$ cat config.mk
export PLATFORM = ihp-sg13g2
export DESIGN_NAME = fetch_unit
export DESIGN_NICKNAME = d
export VERILOG_FILES = /design/src/rtl/fetch_unit.sv
export SDC_FILE = /design/constraint.sdc
export NUM_CORES = 1
export LEC_CHECK = 0
export BUFFER_PORTS_ARGS = -buffer_cell sg13g2_buf_2
export CORE_UTILIZATION = 48
export DETAILED_ROUTE_END_ITERATION = 8
export PLACE_DENSITY = 0.84
export SLEW_MARGIN = 40
export SYNTH_ARGS = -nofsm -noshare
export SYNTH_HDL_FRONTEND = slang
export SYNTH_SLANG_ARGS = --single-unit
$ cat constraint.sdc
create_clock -name clock -period 1.7 [get_ports clock]
set_clock_uncertainty 0.1 [all_clocks]
set_input_delay 0.255 -clock clock [delete_from_list [all_inputs] [get_ports clock]]
set_output_delay 0.255 -clock clock [all_outputs]
set_load 0.01 [all_outputs]
$ cat src/rtl/fetch_unit.sv
// rtl/fetch_unit.sv - instruction fetch stage with PC, BIOS/IM boot sequencing and IF/ID register
// BIOS runs until its halt word, then fetch hands off to instruction memory at address 0.
module fetch_unit #(
   parameter int               PC_WIDTH    = 26,
   parameter int               BIOS_SIZE   = 22,
   parameter logic [5:0]       HALT_OPCODE = 6'b011000,
   parameter logic [31:0]      NOP_WORD    = 32'h0000_0000
) (
   input  logic                clock,
   input  logic                reset,
   input  logic                stall,
   input  logic                branch_taken,
   input  logic [PC_WIDTH-1:0] branch_target,
   input  logic                resume,
   input  logic [31:0]         bios_instr,
   input  logic [31:0]         im_instr,
   output logic [PC_WIDTH-1:0] pc,
   output logic [31:0]         if_instr,
   output logic [PC_WIDTH-1:0] if_pc,
   output logic                if_valid,
   output logic                boot_mode,
   output logic                halted
);

   typedef enum logic [1:0] {
      ST_BOOT,
      ST_RUN,
      ST_HALTED
   } state_e;

   state_e              state_q, state_d;
   logic [PC_WIDTH-1:0] pc_q, pc_d;
   logic [31:0]         if_instr_q, if_instr_d;
   logic [PC_WIDTH-1:0] if_pc_q, if_pc_d;
   logic                if_valid_q, if_valid_d;
   logic                boot_mode_q, boot_mode_d;

   logic [31:0]         fetched;
   logic                is_halt;
   logic                bios_overrun;
   logic [PC_WIDTH-1:0] pc_inc;

   assign fetched      = boot_mode_q ? bios_instr : im_instr;
   assign is_halt      = (fetched[31:26] == HALT_OPCODE);
   assign bios_overrun = (pc_q >= PC_WIDTH'(BIOS_SIZE));
   assign pc_inc       = pc_q + PC_WIDTH'(1);

   always_comb begin
      state_d     = state_q;
      pc_d        = pc_q;
      if_instr_d  = if_instr_q;
      if_pc_d     = if_pc_q;
      if_valid_d  = if_valid_q;
      boot_mode_d = boot_mode_q;

      case (state_q)
         ST_BOOT, ST_RUN: begin
            if (branch_taken) begin
               pc_d       = branch_target;
               if_valid_d = 1'b0;
            end else if (stall) begin
               // everything holds; no halt detection while stalled
            end else if (state_q == ST_BOOT && bios_overrun) begin
               // fetching past the BIOS image parks the core until reset
               state_d    = ST_HALTED;
               if_valid_d = 1'b0;
            end else if (is_halt && state_q == ST_BOOT) begin
               if_valid_d  = 1'b0;
               pc_d        = '0;
               boot_mode_d = 1'b0;
               state_d     = ST_RUN;
            end else begin
               if_instr_d = fetched;
               if_pc_d    = pc_q;
               if_valid_d = 1'b1;
               pc_d       = pc_inc;
               if (is_halt) begin
                  state_d = ST_HALTED;
               end
            end
         end
         ST_HALTED: begin
            if_valid_d = 1'b0;
            if (resume && !boot_mode_q) begin
               state_d = ST_RUN;
            end
         end
         default: begin
            state_d = ST_HALTED;
         end
      endcase
   end

   always_ff @(posedge clock) begin
      if (reset) begin
         state_q     <= ST_BOOT;
         pc_q        <= '0;
         if_instr_q  <= NOP_WORD;
         if_pc_q     <= '0;
         if_valid_q  <= 1'b0;
         boot_mode_q <= 1'b1;
      end else begin
         state_q     <= state_d;
         pc_q        <= pc_d;
         if_instr_q  <= if_instr_d;
         if_pc_q     <= if_pc_d;
         if_valid_q  <= if_valid_d;
         boot_mode_q <= boot_mode_d;
      end
   end

   assign pc        = pc_q;
   assign if_instr  = if_instr_q;
   assign if_pc     = if_pc_q;
   assign if_valid  = if_valid_q;
   assign boot_mode = boot_mode_q;
   assign halted    = (state_q == ST_HALTED);

endmodule

==> summary.md, run 1 <==
| Metric | Value |
|---|---|
| Setup TNS | 0 ns |
| Cell Area, Synth | 9390 um^2 |
| Final period utilization | 0.959 |
| CP endpoint | if_instr[6]$_SDFFE_PP0P_ |
| Multiplexer share of the synthesized area | 0.0599 |
| Worst slew margin | 0.892 |
| Reg2reg setup slack | ~0.07 ns |
| Area growth, synth to finish | 34.6% |
| Fin. max-slew vios | 0 |
| Data required time at the worst endpoint | between 1.5 and 2 ns |
| Post-route ant nets | 0 |
| Reg2Reg Depth | 8 |
| CTS clock-pin slew for the worst setup and hold paths | approximately 0.030 ns |
| DRC | 0 |
| Total GRT Usage | 0.103 |
| Wl on Metal2 | 12200 um |
| Crit end category | flop |
| Core area | 18900 um^2 |
| Final Cell Area | ~13000 um^2 |
| Clock tree sinks | 88 |
| WHS Path Cells | 3 |
| Hold WS | 0.0700 ns |
| Routability congestion estimate | 0.568 |
| Maximum clock insertion buffer count | 2 |
| Well Taps | 0 |
| Final wirelength | between 20000 and 25000 um |
| CP Cell Sequence | or4_1 > nor4_2 > and4_1 > a21o_2 > buf_4 > buf_2 > nor2_1 > nor3_1 |
| Top cell type's share of synthesized area | 0.459 |
| Simple-gate area share of the yosys netlist | 0.260 |
| Power per standard cell area | around 470 nW/um^2 |
| Synth Register Bits | 88 |
| Port bufs | about 180 |
| Worst skew pair latency | 0.29 ns |
| DR WL Metal4 | 701 um |
| CP bufs+invs | 2 |
| Antenna violations before repair | 0 |
| Maximum vdd drop | 0.0161 V |
| Hold Crit Class | input pin to flop |
| Reg2reg end | if_instr[6]$_SDFFE_PP0P_ |
| Part of the Yosys area used for sequential elements | 0.459 |
| Die H | around 170 um |
| WL per Instance | approximately 25 um |
| Vias per inst | approximately 5.6 |
| Syn_area_per_cell | about 16 um^2 |
| Vias post-DR | roughly 5200 |
| Root Buffer | buf_8 |
| Largest family of logic cells by synthesized area | simple AND/OR/NAND/NOR gates |
| Failing checks | max-fanout violations |
| Critical-path cell with the highest stage delay | and4_1 |
| CP delay by family, top | simple AND/OR/NAND/NOR gates |
| Top_reg_cell synth | dfrbpq_1 |
| Cells after Synth | about 600 |
| IO Count | between 150 and 200 |
| CP startpoint | pc[19]$_SDFFE_PP0P_ |
| N_diodes | 0 |
| Max-fanout violation count | 1 |
| Final setup violation count | 0 |
| Worst-Margin Slew | ~0.27 ns |
| FP Rows | 36 |
| Die area | approximately 30000 um^2 |
| Critical Path Max Stage Delay | roughly 0.24 ns |
| Global-route wire length before repair | 36300 um |
| Congestion Overflow GR | 0 |
| Highest Signal Layer | Metal5 |
| Xor/xnor cell area share of the yosys netlist | 0 |
| Largest cells by area after synthesis | dfrbpq_1 46%, nor2_1 6.3%, mux2_1 6.0% |
| HP Start | branch_target[10] |
| Compound-cell area share of the yosys netlist | 0.136 |
| Metal3 Wirelength | about 11000 um |
| DPL Wire Length | 19400 um |
| Max-Cap Viols | 0 |
| Hold Buf Count CTS | 0 |
| Classification of the worst setup path | flop to flop |
| CTS tree | built |
| Fillers | 941 |
| Initial DRC Count | 380 |
| Critical Path Start Type | flop |
| Synth Warn # | 1 |
| Dpl cell area | approximately 12000 um^2 |
| Hold Vio Cnt, Final | 0 |
| Die Wd | ~170 um |
| H-tree levels | 4 |
| Maximum number of pins on one net before global-route repair | 17 |
| Max frequency | between 600 and 700 MHz |
| Drt pass-1 iters | 4 |
| Vias in the first global route | roughly 5400 |
| Leakage | 474 nW |
| Pwr Total | 5.97 mW |
| Synth cell types | 32 |
| Crit path DAT | roughly 1.7 ns |
| Status | finished, violations left |
| R2r startpoint | pc[19]$_SDFFE_PP0P_ |
| Worst Path Max Fanout | 8 |
| CTS buffer count | 17 |
| Share of cells above drive strength 1 | 0.246 |
| CP Depth | 8 |
| Fin nets | between 1000 and 1500 |
| Largest area contributor in the synthesized netlist | dfrbpq_1 |
| Final Critical Period | between 1.5 and 2 ns |
| Initial cell density of the core | 0.496 |
-- how the worst min path moves through the flow --
| stage | slack [ns] | endpoint |
|---|---|---|
| 3_5_place_dp | 0.19 | if_pc[14]$_SDFFE_PP0P_ |
| 5_1_grt | 0.07 | pc[10]$_SDFFE_PP0P_ |
| 6_report | 0.07 | pc[10]$_SDFFE_PP0P_ |
| 4_1_cts | 0.07 | pc[4]$_SDFFE_PP0P_ |
| 3_3_place_gp | 0.19 | if_pc[14]$_SDFFE_PP0P_ |
| 2_1_floorplan | 0.20 | if_pc[0]$_SDFFE_PP0P_ |
-- final cells by class --
| type | instances | area (um^2) | share of cell area |
|---|---|---|---|
| multi-input combinational | 442 | 4310 | 0.341 |
| inverter | 12 | 65.3 | 0.00516 |
| tie | 88 | 639 | 0.0505 |
| timing repair buffer | 287 | 2530 | 0.200 |
| clock inverter | 8 | 43.5 | 0.00344 |
| sequential | 88 | 4310 | 0.341 |
| clock buffer | 17 | 749 | 0.0592 |
-- through the flow --
stage | worst slack (ns) | instances | utilization
floorplan | 0.218 | 688 | -
global placement | 0.0949 | 912 | 0.621
detailed placement | 0.0504 | 913 | 0.622
CTS | 0.0420 | 938 | 0.664
global route | -0.0185 | 942 | 0.668
finish | 0.0698 | 942 | 0.668
-- cell families after synthesis --
| logic type | count (synthesis) |
|---|---|
| other | 1 |
| buffers and inverters | 70 |
| flip-flops | 88 |
| AO/OA/AOI/OAI | 124 |
| multiplexers | 31 |
| AND/OR/NAND/NOR | 287 |
-- registers in the layout (all words and copies together) (netlist names) --
name,count
pc,26
state_q,2
if_valid,1
if_instr,32
if_pc,26
boot_mode,1
-- power breakdown --
part / internal [mW] / switching (mW) / total, mW
combinational: 0.352 / 0.471 / 0.823
clock: 1.42 / 0.662 / 2.08
sequential: 3.00 / 0.0652 / 3.06
total: 4.77 / 1.20 / 5.97
-- tightest hold or removal path, delay by kind of cell --
family / cells / cell delay [ns]
AO/OA/AOI/OAI: 1 / 0.07
AND/OR/NAND/NOR: 1 / 0.04
buffers and inverters: 1 / 0.06
-- layer usage --
layer / vias to the layer above / track usage
Metal1: 2751 / -
Metal2: 2337 / 0.253
Metal3: 156 / 0.167
Metal4: 2 / 0
Metal5: - / 0
-- placed cells by master (no fill, tap or decap), drive strengths merged, types with 11 or more instances in the layout --
cell type	n
o21ai	44
nor2b	24
mux2	31
dfrbpq	88
nor3	56
nand2	71
a22oi	20
inv	20
buf	304
a21oi	39
nor4	11
nor2	81
tiehi	88
a221oi	16
-- synth_stat cells, drive strengths merged (12+ instances only) --
| cell type | instances |
|---|---|
| buf | 58 |
| nand2 | 71 |
| dfrbpq | 88 |
| a22oi | 20 |
| inv | 12 |
| o21ai | 44 |
| nor3 | 56 |
| mux2 | 31 |
| nor2 | 81 |
| a221oi | 16 |
| nor2b | 24 |
| a21oi | 39 |
-- what timing repair did --
item	CTS	global route
endpoints found under the setup margin	0	69
gates resized for setup	0	7
setup buffers	0	4
(Power assumes the default switching activity.)
==> inputs of run 2 (changes only) <==
--- a/config.mk
+++ b/config.mk
@@ -5,10 +5,11 @@
 export SDC_FILE = /design/constraint.sdc
 export NUM_CORES = 1
 export LEC_CHECK = 0
-export BUFFER_PORTS_ARGS = -buffer_cell sg13g2_buf_2
 export CORE_UTILIZATION = 48
 export DETAILED_ROUTE_END_ITERATION = 8
-export PLACE_DENSITY = 0.84
+export DONT_BUFFER_PORTS = 1
+export HOLD_SLACK_MARGIN = 0.08
+export PLACE_DENSITY = 0.73
 export SLEW_MARGIN = 40
 export SYNTH_ARGS = -nofsm -noshare
 export SYNTH_HDL_FRONTEND = slang
==> run 2 against run 1 <==
The flow still finishes with violations (max-fanout violations). Clock-buffer cell count is the same. Register-to-register slack is essentially flat. Worst setup slack gained 0.010 ns. Flip-flop and latch count is the same. Critical path depth is the same. Combinational power shrank 17%.
==> summary.md, run 2 (synthesis gave the netlist of run 1 again) <==
| Metric | Value |
|---|---|
| Status | finished, violations left |
| Failing checks | max-fanout violations |
| Fin. max-slew vios | 0 |
| Crit path DAT | between 1.5 and 2 ns |
| Worst slew margin | 0.887 |
| Classification of the worst setup path | flop to flop |
| Initial DRC Count | 412 |
| IO Count | between 150 and 200 |
| Clock tree sinks | between 80 and 90 |
| Port bufs | 0 |
| DPL Wire Length | about 17000 um |
| Congestion Overflow GR | 0 |
| Vias per inst | around 6.3 |
| Drt pass-1 iters | 5 |
| Max-fanout violation count | 2 |
| Reg2reg setup slack | 0.08 ns |
| Vias in the first global route | between 4000 and 5000 |
| Well Taps | 0 |
| CTS buffer count | 17 |
| FP Rows | 36 |
| DR WL Metal4 | roughly 1100 um |
| N_diodes | 0 |
| Final period utilization | 0.953 |
| Final wirelength | 24400 um |
| Core area | roughly 19000 um^2 |
| Total GRT Usage | 0.101 |
| DRC | 0 |
| Area growth, synth to finish | 26.0% |
| Antenna violations before repair | 0 |
| GR Layer Usage Metal4 | 0.00473 |
| Commonest non-fill, non-tap cell in the layout | tiehi |
| CTS tree | built |
| Metal3 Wirelength | 11100 um |
| Die area | between 30000 and 40000 um^2 |
| Leakage | 528 nW |
| GR Layer Usage Metal3 | 0.164 |
| Worst Path Max Fanout | 8 |
| Die Wd | roughly 170 um |
| Hold Crit Class | input pin to flop |
| Critical Path Start Type | flop |
| Power per standard cell area | about 490 nW/um^2 |
| Max-Cap Viols | 0 |
| Worst-Margin Slew | between 0.2 and 0.3 ns |
| Maximum vdd drop | between 0.008 and 0.009 V |
| Post-route ant nets | 0 |
| Wl on Metal2 | 12200 um |
| Final setup violation count | 0 |
| Fillers | about 940 |
| Dpl cell area | a little under 10000 um^2 |
| Maximum number of pins on one net before global-route repair | 90 |
| Util after Layout | 0.625 |
| GRT Metal2 Usage | 0.245 |
| Final Critical Period | roughly 1.6 ns |
| Maximum clock insertion buffer count | 2 |
| Final Cell Area | about 12000 um^2 |
| Routability congestion estimate | approximately 0.57 |
| Share of cells above drive strength 1 | 0.0590 |
| Fin nets | between 800 and 900 |
| Most frequent cells in the layout | 88 x tiehi, 87 x dfrbpq_1, 81 x nor2_1 |
| Max frequency | around 620 MHz |
| Most Used Layer, Global Route | Metal2 |
| Worst skew pair latency | roughly 0.29 ns |
| WL per Instance | around 31 um |
| Data required time at the worst endpoint | 1.76 ns |
| Global-route wire length before repair | roughly 35000 um |
| Hold Vio Cnt, Final | 0 |
| Initial cell density of the core | 0.496 |
| Die H | 175 um |
| CTS clock-pin slew for the worst setup and hold paths | 0.03 ns |
| H-tree levels | 4 |
| Vias post-DR | roughly 5000 |
| Root Buffer | buf_8 |
| Crit end category | flop |
| Max FFs per register | 32 |
run 2: changes by cell type in the layout (fill, tap and decap cells not counted), sizes merged:
cell         delta
buf           -208
dlygate4sd3    +62
run 2: power by group:
| group | total [mW] | internal (mW) | switching (mW) |
|---|---|---|---|
| logic | 0.684 | 0.296 | 0.389 |
| registers | 3.10 | 3.00 | 0.101 |
| clock network | 2.07 | 1.42 | 0.648 |
| total | 5.85 | 4.72 | 1.14 |
run 2: area by class of cell:
| cell class | count | area, um^2 | share of cell area |
|---|---|---|---|
| Clock buffer | 17 | 749 | 0.0633 |
| Clock inverter | 8 | 43.5 | 0.00368 |
| Inverter | 12 | 65.3 | 0.00552 |
| Multi-Input combinational cell | 442 | 4300 | 0.363 |
| Sequential cell | 88 | 4310 | 0.364 |
| Tie cell | 88 | 639 | 0.0539 |
| Timing Repair Buffer | 141 | 1730 | 0.146 |
run 2: final timing paths:
kind,from,depth (start not counted),endpoint
min reg2reg,if_pc[7]$_SDFFE_PP0P_,2,if_pc[7]$_SDFFE_PP0P_
min,branch_taken,2,pc[18]$_SDFFE_PP0P_
max,pc[19]$_SDFFE_PP0P_,8,if_pc[8]$_SDFFE_PP0P_
max reg2reg,pc[19]$_SDFFE_PP0P_,8,if_pc[8]$_SDFFE_PP0P_
run 2: layer usage:
layer / vias up / part of all wire
Metal5: - / 0.0012
Metal4: 4 / 0.045
Metal3: 177 / 0.45
Metal2: 2367 / 0.50
Metal1: 2458 / -
run 2: critical path: stages (launching register included):
cell and delay [ns]:
dfrbpq_1 0.17, or4_1 0.21, nor4_2 0.17, and4_2 0.26, a21o_2 0.16, buf_8 0.11
buf_2 0.12, nand2_1 0.09, a21oi_1 0.09
run 2: repair_timing:
action,4_1_cts,5_1_grt
setup buffers,0,1
gates resized for setup,0,9
hold buffers,42,21
endpoints found under the hold margin,88,70
setup endpoints to repair,0,38
run 2: per-stage QoR:
stage               hold slack [ns]  setup TNS (ns)  power (mW)  cells  setup slack, ns
floorplan                     0.203               0        3.58    688            0.218
global placement              0.225               0        3.66    707            0.114
detailed placement            0.228               0        3.68    707           0.0832
CTS                         -0.0564               0        5.83    774           0.0704
global route                 0.0848        -0.00149        6.06    796         -0.00149
finish                       0.0607               0        5.85    796           0.0802
==> inputs of run 3 (changes only) <==
--- a/config.mk
+++ b/config.mk
@@ -6,6 +6,7 @@
 export NUM_CORES = 1
 export LEC_CHECK = 0
 export CORE_UTILIZATION = 48
+export CTS_BUF_LIST = sg13g2_buf_4
 export DETAILED_ROUTE_END_ITERATION = 8
 export DONT_BUFFER_PORTS = 1
 export HOLD_SLACK_MARGIN = 0.08
==> run 3 against run 2 <==
The flow still finishes with violations (max-fanout violations). First-iteration DRC count fell by 8.5%. Die area did not move. Combinational power grew 6.6%. Critical path type unchanged. Largest power group unchanged.
==> summary.md, run 3 (synthesis gave the netlist of run 1 again) <==
| Metric | Value |
|---|---|
| Hold Crit Class | input pin to flop |
| Most frequent cells in the layout | 90 x dlygate4sd3_1, 88 x tiehi, 87 x dfrbpq_1 |
| Crit path DAT | around 1.7 ns |
| Worst Hold End | pc[23]$_SDFFE_PP0P_ |
| Fillers | ~940 |
| Maximum clock insertion buffer count | 2 |
| CTS tree | built |
| Clock tree sinks | 88 |
| IO Count | around 180 |
| Final wirelength | between 20000 and 30000 um |
| Sequential fraction of design power | 0.661 |
| Switching share of power | 0.208 |
| HP Start | branch_taken |
| Post-route ant nets | 0 |
| Leakage | 526 nW |
| Commonest non-fill, non-tap cell in the layout | dlygate4sd3_1 |
| Maximum number of pins on one net before global-route repair | 90 |
| Die H | between 150 and 200 um |
| Global-route wire length before repair | roughly 35000 um |
| Reg2reg setup slack | 0.06 ns |
| Final Cell Area | 11800 um^2 |
| Core area | approximately 19000 um^2 |
| Final period utilization | 0.964 |
| Logic pwr share | 0.156 |
| CP delay by family, top | simple AND/OR/NAND/NOR gates |
| Worst-Margin Slew | 0.287 ns |
| CP bufs+invs | 2 |
| Port bufs | 0 |
| Critical Path Start Type | flop |
| Max FFs per register | 32 |
| Critical-path cell with the highest stage delay | and4_2 |
| R2r startpoint | pc[19]$_SDFFE_PP0P_ |
| Clk pwr share | 0.182 |
| Initial DRC Count | 377 |
| CP Cell Sequence | or4_1 > nor4_2 > and4_2 > a21o_2 > buf_8 > buf_2 > nor2_1 > nor3_1 |
| Maximum vdd drop | 0.00939 V |
| Congestion Overflow GR | 0 |
| Hold Vio Cnt, Final | 0 |
| Dpl cell area | 9940 um^2 |
| Hold WS | 0.0649 ns |
| Final Critical Period | around 1.6 ns |
| Vias post-DR | about 5200 |
| Failing checks | max-fanout violations |
| Internal power | 3.70 mW |
| Crit end category | flop |
| Max-fanout violation count | 2 |
| FP Rows | 36 |
| Worst slew margin | 0.886 |
| WL per Instance | slightly above 30 um |
| Worst skew pair latency | ~0.29 ns |
| RSZ-0062 raised after global routing | yes |
| Drt pass-1 iters | 4 |
| Reg2Reg Depth | 8 |
| CTS clock-pin slew for the worst setup and hold paths | 0.05 ns |
| Util after Layout | 0.623 |
| Root Buffer | buf_4 |
| Final setup violation count | 0 |
| Max-Cap Viols | 0 |
| N_diodes | 0 |
| Psw | 0.972 mW |
| Fin. max-slew vios | 0 |
| Worst Path Max Fanout | 8 |
| Initial cell density of the core | 0.496 |
| Classification of the worst setup path | flop to flop |
| Fin nets | 913 |
| DPL Wire Length | 17300 um |
| H-tree levels | 4 |
| Vias in the first global route | 4905 |
| Die area | roughly 30000 um^2 |
| Total GRT Usage | 0.102 |
| Reg2reg end | if_instr[3]$_SDFFE_PP0P_ |
| Well Taps | 0 |
| Power per standard cell area | between 300 and 400 nW/um^2 |
| WHS Path Cells | 2 |
| Area growth, synth to finish | 25.6% |
| Share of cells above drive strength 1 | 0.0570 |
| DRC | 0 |
| Routability congestion estimate | between 0.5 and 0.6 |
| Max frequency | between 600 and 700 MHz |
| Critical Path Max Stage Delay | 0.27 ns |
| Data required time at the worst endpoint | 1.75 ns |
| Vias per inst | 6.31 |
| Status | finished, violations left |
| Die Wd | approximately 170 um |
| Antenna violations before repair | 0 |
| CTS buffer count | 17 |
## run 3: changes by cell type in the layout (fill, tap and decap cells not counted), sizes merged
cell	before	now
dlygate4sd3	62	90
## run 3: cell type report
| cell class | count | area [um^2] | share of cell area |
|---|---|---|---|
| clock buffers | 17 | 247 | 0.0209 |
| clock inverters | 8 | 43.5 | 0.00369 |
| inverters | 12 | 65.3 | 0.00554 |
| multi-input cells | 442 | 4300 | 0.364 |
| flip-flops and latches | 88 | 4310 | 0.366 |
| tie cells | 88 | 639 | 0.0541 |
| repair buffers | 169 | 2190 | 0.186 |
## run 3: worst max-delay path by stage
stage	slack, ns	depth (start not counted)	start	to
floorplan	0.22	9	pc[8]$_SDFFE_PP0P_	pc[19]$_SDFFE_PP0P_
global placement	0.11	8	pc[11]$_SDFFE_PP0P_	pc[20]$_SDFFE_PP0P_
detailed placement	0.08	8	im_instr[28]	if_instr[8]$_SDFFE_PP0P_
CTS	0.06	8	pc[11]$_SDFFE_PP0P_	pc[21]$_SDFFE_PP0P_
global route	-0.02	8	pc[19]$_SDFFE_PP0P_	if_instr[3]$_SDFFE_PP0P_
finish	0.06	8	pc[19]$_SDFFE_PP0P_	if_instr[3]$_SDFFE_PP0P_
## run 3: what timing repair did
action                     in CTS  in global routing
setup buffers                   0                  1
setup endpoints to repair       0                 45
hold buffers                   43                 48
gates resized for setup         0                 10
hold endpoints to repair       88                 73
## run 3: layer usage
layer | GRT usage | up-vias | routed length, um
Metal4 | 0.00473 | 8 | 1320
Metal5 | 0 | - | 16
Metal1 | - | 2513 | -
Metal2 | 0.251 | 2473 | 12500
Metal3 | 0.161 | 205 | 11400
## run 3: stage by stage
stage               power, mW  setup TNS (ns)  worst slack [ns]  instances
floorplan                3.58               0             0.218        688
global placement         3.66               0             0.114        707
detailed placement       3.68               0            0.0832        707
CTS                      4.58               0            0.0623        775
global route             4.86         -0.0170           -0.0153        824
finish                   4.67               0            0.0618        824
## run 3: power groups by stage
stage	sequential [mW]	combinational, mW	clock [mW]
CTS	3.09	0.617	0.878
finish	3.09	0.729	0.852
detailed placement	3.13	0.551	0
global placement	3.12	0.539	0
global route	3.10	0.799	0.963
floorplan	3.11	0.479	0
